<file path="src/rtl/branch_predictor.sv">
// Direct-mapped 16-entry branch target buffer with 2-bit saturating direction
// counters, a combinational EX-stage mispredict flag and branch/mispredict counters.
module branch_predictor (
    input  logic        clk,
    input  logic        rst,
    input  logic [31:0] if_pc,
    output logic        pred_taken,
    output logic [31:0] pred_target,
    input  logic        upd_valid,
    input  logic [31:0] upd_pc,
    input  logic        upd_taken,
    input  logic [31:0] upd_target,
    input  logic        upd_pred_taken,
    input  logic [31:0] upd_pred_target,
    output logic        mispredict,
    output logic [31:0] branch_count,
    output logic [31:0] mispredict_count
);
    localparam int ENTRIES = 16;

    // upd_valid qualifies every upd_* field for exactly one cycle. There is no
    // ready: the table accepts an update on every cycle upd_valid is high.
    logic        valid_q  [ENTRIES];
    logic [25:0] tag_q    [ENTRIES];
    logic [31:0] target_q [ENTRIES];
    logic [1:0]  ctr_q    [ENTRIES];
    logic [31:0] branch_count_q;
    logic [31:0] mispredict_count_q;

    logic [3:0] rd_idx;
    logic [3:0] wr_idx;
    logic       rd_hit;
    logic       wr_hit;

    // Lookup reads the registered table only, so a same-cycle update is not bypassed.
    assign rd_idx      = if_pc[5:2];
    assign rd_hit      = valid_q[rd_idx] && (tag_q[rd_idx] == if_pc[31:6]);
    assign pred_taken  = rd_hit && ctr_q[rd_idx][1];
    assign pred_target = pred_taken ? target_q[rd_idx] : 32'h0;

    assign wr_idx = upd_pc[5:2];
    assign wr_hit = valid_q[wr_idx] && (tag_q[wr_idx] == upd_pc[31:6]);

    assign mispredict = upd_valid &&
                        ((upd_taken != upd_pred_taken) ||
                         (upd_taken && upd_pred_taken && (upd_target != upd_pred_target)));

    assign branch_count     = branch_count_q;
    assign mispredict_count = mispredict_count_q;

    always_ff @(posedge clk) begin
        if (rst) begin
            for (int i = 0; i < ENTRIES; i++) begin
                valid_q[i]  <= 1'b0;
                tag_q[i]    <= 26'h0;
                target_q[i] <= 32'h0;
                ctr_q[i]    <= 2'b01;
            end
            branch_count_q     <= 32'h0;
            mispredict_count_q <= 32'h0;
        end else begin
            if (upd_valid) begin
                branch_count_q <= branch_count_q + 32'd1;
                if (wr_hit) begin
                    if (upd_taken) begin
                        if (ctr_q[wr_idx] != 2'b11) ctr_q[wr_idx] <= ctr_q[wr_idx] + 2'b01;
                        target_q[wr_idx] <= upd_target;
                    end else if (ctr_q[wr_idx] != 2'b00) begin
                        ctr_q[wr_idx] <= ctr_q[wr_idx] - 2'b01;
                    end
                end else if (upd_taken) begin
                    // A taken miss claims the slot, evicting whatever aliased there.
                    valid_q[wr_idx]  <= 1'b1;
                    tag_q[wr_idx]    <= upd_pc[31:6];
                    target_q[wr_idx] <= upd_target;
                    ctr_q[wr_idx]    <= 2'b10;
                end
            end
            if (mispredict) mispredict_count_q <= mispredict_count_q + 32'd1;
        end
    end
endmodule

</file>
<file path="config.mk">
export PLATFORM = ihp-sg13g2
export DESIGN_NAME = branch_predictor
export DESIGN_NICKNAME = d
export VERILOG_FILES = /design/src/rtl/branch_predictor.sv
export SDC_FILE = /design/constraint.sdc
export NUM_CORES = 2
export LEC_CHECK = 0
export ABC_AREA = 1
export BUFFER_PORTS_ARGS = -buffer_cell sg13g2_buf_4
export CAP_MARGIN = 15
export CORE_UTILIZATION = 55
export CTS_BUF_LIST = sg13g2_buf_4
export DETAILED_ROUTE_END_ITERATION = 7
export GPL_TIMING_DRIVEN = 0
export PLACE_DENSITY = 0.84
export SYNTH_ARGS = -nofsm -noshare
export SYNTH_HDL_FRONTEND = slang
export SYNTH_SLANG_ARGS = --single-unit
</file>
<file path="constraint.sdc">
create_clock -name clk -period 2.4 [get_ports clk]
set_input_delay 0.48 -clock clk [delete_from_list [all_inputs] [get_ports clk]]
set_output_delay 0.48 -clock clk [all_outputs]
set_load 0.05 [all_outputs]
</file>
======== After elaboration in Yosys (flattened, before gate mapping) ========
Memories as Yosys holds them, arrays and structs flattened.
Index checks and enable logic that the tools add are counted.
word-level totals
  output and inout port bits .............. 98
  input bits .............................. 133
  logic and storage cells ................. 69
  memory bits (writable) .................. 976
  register bits after elaboration ......... 64
  memories ................................ 4
memory list
  name      words  width  read ports  clocked after memory_dff  write ports  line  text
  target_q  16     32     1           0                         16           25    logic [31:0] target_q [ENTRIES];
  tag_q     16     26     2           0                         16           24    logic [25:0] tag_q [ENTRIES];
  ctr_q     16     2      2           0                         16           26    logic [1:0] ctr_q [ENTRIES];
  valid_q   16     1      2           0                         16           23    logic valid_q [ENTRIES];
operators by class
  multiplexer cells ....................... 39
  equal/unequal tests ..................... 5
  reduce and logical (&&, ||, !) cells .... 12
  add/sub/neg operators ................... 4
  bitwise operators ....................... 3
operators by type and width
  cell                     number
  $mux W32                 3
  $add A32 B1 Y32 const B  2
  $eq A26 B26 Y1           2
  $ne A32 B32 Y1           1
  $reduce_or A32 Y1        1
  $mux W1                  28
  $mux W26                 1
  $reduce_or A26 Y1        1
  $mux W4                  4
  $logic_and A1 B1 Y1      6
  $mux W2                  3
  $or A1 B1 Y1             3
  $add A2 B1 Y2 const B    1
  $ne A2 B2 Y1 const B     1
  $reduce_bool A2 Y1       1
  $reduce_or A2 Y1         1
  $sub A2 B1 Y2 const B    1
  $logic_or A1 B1 Y1       1
  $ne A1 B1 Y1             1
  $reduce_or A1 Y1         1

======== Longest topological paths before layout ========
An unclocked memory read counts as a cell.
  depth after elaboration ................. 12
  gate-level depth with buffers ........... 29
  mapped depth without buffers ............ 21

======== Worst setup path before layout ========
Ideal clock, no wire load.
  path kind ............................... input to output
  from .................................... input if_pc[4]
  to ...................................... output pred_target[26]
  data required time ...................... 1.920 ns
  data arrival time ....................... 2.170 ns
  stages on the path ...................... 16
  path slack .............................. -0.250 ns
  path buffers ............................ 5
  cell sequence ........................... buf_2 > inv_1 > buf_2 > buf_1 > nand2_1 > a21oi_1 > a22oi_1 > a21oi_1 > xnor2_1 > nand2_1 > nor4_1 > nand3_1 > or2_1 > buf_1 > buf_2 > a21oi_1
on the way
  longest elaborated chain between the ends .. 5
  elaborated cells on any way between the ends .. 8
  classes of those cells .................. eq/ne (1); mux (1); reduce/logical (2); memory (4)
RTL lines
  what                 line  text
  start: declaration   6     input logic [31:0] if_pc,
  $mem_v2 Z16 W26      -
  $eq A26 B26 Y1       37    assign rd_hit = valid_q[rd_idx] && (tag_q[rd_idx] == if_pc[31:6]);
  $logic_and A1 B1 Y1  37
  $logic_and A1 B1 Y1  38    assign pred_taken = rd_hit && ctr_q[rd_idx][1];
  $mux W32 *           39    assign pred_target = pred_taken ? target_q[rd_idx] : 32'h0;
  end: declaration     8     output logic [31:0] pred_target,
Mark *: on every way between the ends. The rest lies on a longest branch, timed or not.

======== Worst setup path after layout ========
  from .................................... input if_pc[5]
  to ...................................... output pred_target[7]
The elaborated chain is that of the path after synthesis.

==> results.json <==
{
  "status": "finished, violations left",
  "violations": "fanout limit, setup timing",
  "setup_viol": 567,
  "end_kind": "output pin",
  "h-tree-depth": 5,
  "die-area_mm2": 0.220,
  "rsz0062_at_grt": "true",
  "synth_cell_types": 36,
  "power.internal_w": 0.0285,
  "drt_pass1_iterations": 7,
  "insertion_delay_ns": 0.71,
  "max-slew-margin-rel_pct": 79.0,
  "portBuffers": 176,
  "crit_fanout": 8,
  "final_util_pct": 69.4,
  "fin_cells": 9516,
  "yosys_warnings": 1,
  "skew_ns": 0.0630,
  "nets": 9542,
  "place.gp.congestion": 0.802,
  "ys.flop_type": "dfrbpq_1",
  "clk_pin_slew_worst_paths_ns": 0.04,
  "period_share_pct": 139,
  "ant_nets": 0,
  "drive_above_1_share_pct": 14.3,
  "p_seq_share_pct": 65.6,
  "initial_core_util_pct": 55.4,
  "cts_made_buffers": 232,
  "placed_cell_area_mm2": 0.119,
  "cts-root-buf": "buf_4",
  "first_global_vias": 61282,
  "clock_path_buffers": 4,
  "layout_commonest_cell": "o21ai_1",
  "io_pins": 231,
  "synth_seq_cells": 1040,
  "syn_inst": 7255,
  "yosys.area.top_type": "dfrbpq_1",
  "synth_top_area_share_pct": 49.2,
  "comb_power_share_pct": 10.3,
  "max_freq_ghz": 0.301,
  "diodes": 0,
  "cp-start-kind": "input pin",
  "synthTopCellsByArea": "dfrbpq_1, o21ai_1, nand2_1",
  "final_cell_mix": "o21ai_1, nand2_1, tiehi, dfrbpq_1, nand3_1",
  "syn_area_mm2": 0.104,
  "totalWireLength_um": 419000,
  "cap_viol_max_count": 0,
  "timing.final.ws_setup_ns": -0.927,
  "p_sw_w": 0.00744,
  "cts.sinks": 1040,
  "p_sw_share_pct": 20.7,
  "area_growth_pct": 25.3,
  "wl_per_cell_um": 44.0,
  "grt-ovfl-total": 0,
  "drc_errors": 0,
  "drt_iter0_markers": 11412,
  "dr_total_vias": 69026,
  "avgSynthCellArea_um2": 14.3,
  "fp-row-count": 114,
  "cp.required_ns": 1.92,
  "vdd_drop_max_mv": 9.42,
  "grt_max_degree": 17,
  "dp.cells": 9032,
  "synth-seq-area-share_pct": 49.2,
  "finalHoldViolCount": 0,
  "nFillCells": 8679,
  "viasPerCell": 7.25,
  "pwr_density_cell_mw_per_mm2": 277,
  "nWellTaps": 0,
  "p_leak_nw": 4430,
  "die_x_um": 469,
  "worst_ep_arrival_time_ns": 2.85,
  "antenna_found_initial": 1,
  "cts_tree": "built",
  "fp.dieH_um": 469,
  "dp_hpwl_um": 327000,
  "tightest_slew_ns": 0.527,
  "drv_fanout": 1,
  "placeableCoreArea_mm2": 0.187,
  "hold_class": "input pin to register",
  "drv_slew": 0,
  "path_class": "input pin to output pin",
  "grt_pass1_wl_um": 561000,
  "clkPwrFrac_pct": 24.0,
  "grt_usage_pct": 23.5,
  "worst_hold_slack_ns": 0.0973,
  "finalCriticalPeriod_ns": 3.33,
  "final_cell_area_mm2": 0.130
}
## cells by family after synthesis
logic type	synth area share (%)
xor gates and xnor gates	0.322
other	0.00701
muxes	0.526
and+or+nand+nor	23.7
DFF	49.2
buffers and inverters	9.67
AOI/OAI and AO/OA	16.6
## flip-flops by register name, summed over array words and instances, names as in the netlist
name / count
mispredict_count: 32
tag_q: 416
target_q: 512
valid_q: 16
ctr_q: 32
branch_count: 32
## layout make-up
cell class / count / area, µm² / share of cell area [%]
flip-flops and latches: 1040 / 51000 / 39.3
multi-input cells: 4988 / 43500 / 33.5
repair buffers: 883 / 11900 / 9.17
plain buffers: 684 / 8550 / 6.59
tie cells: 1040 / 7550 / 5.82
clock buffers: 241 / 3500 / 2.70
inverters: 540 / 3120 / 2.40
clock inverters: 100 / 604 / 0.466
## per-stage QoR
step,setup WS [ns],setup TNS (ns),total power (W)
detailed placement,-3.08,-1647.81,0.0269
global route,-0.952,-103.32,0.0364
finish,-0.927,-163.42,0.0359
floorplan,0.00198,0,0.0254
CTS,-0.783,-33.63,0.0352
global placement,-1.56,-355.23,0.0266
## power by group through the flow
| stage | sequential [W] | clock, W | combinational, W |
|---|---|---|---|
| finish | 0.0236 | 0.00864 | 0.00372 |
| detailed placement | 0.0239 | 0 | 0.00300 |
| floorplan | 0.0239 | 0 | 0.00155 |
| global route | 0.0236 | 0.00906 | 0.00374 |
| CTS | 0.0236 | 0.00826 | 0.00336 |
| global placement | 0.0239 | 0 | 0.00267 |
## path summary, 6_finish.rpt
kind                                       from         endpoint  slack, ns  cells after the start
worst max-delay path                   if_pc[5]   pred_target[7]      -0.93                     16
worst min-delay path              upd_target[5]   target_q[0][5]        0.1                      3
worst max register to register     tag_q[7][14]    tag_q[13][18]      -0.33                     25
worst min register to register  target_q[14][8]  target_q[14][8]       0.29                      2
## cell usage after synthesis (57+ instances only)
library cell	instances
nand3_1	874
o21ai_1	1356
nand2b_1	132
inv_1	529
a22oi_1	67
buf_1	444
buf_2	112
nand2_1	1404
buf_8	62
buf_4	57
dfrbpq_1	1040
nor3_1	66
nor2_1	477
a21oi_1	441
## critical path: stages
cell     delay, ns
buf_1         0.07
inv_1         0.06
buf_1         0.14
buf_1         0.45
nand3_1       0.33
nand2_2       0.13
nor2_1        0.07
nor4_2        0.14
and3_1        0.14
nand3_1       0.08
or2_2         0.22
buf_16        0.12
buf_16        0.09
buf_16        0.08
a21oi_2       0.12
buf_8         0.13
## what timing repair did
item	CTS	global route
hold buffers	23	17
endpoints found under the hold margin	28	31
resized for setup	823	142
endpoints found under the setup margin	829	494
pin swaps	83	70
setup buffers	92	21
## metal layers
| layer | routed length (µm) | global-route usage [%] | vias up | part of all wire [%] |
|---|---|---|---|---|
| Metal3 | 159000 | 34.6 | 8179 | 38 |
| Metal4 | 86400 | 9.53 | 2216 | 21 |
| Metal5 | 29700 | 3.37 | - | 7.1 |
| Metal2 | 144000 | 48.1 | 30422 | 34 |
| Metal1 | - | - | 28209 | - |
Note: power is estimated with default switching activity, not from simulation.
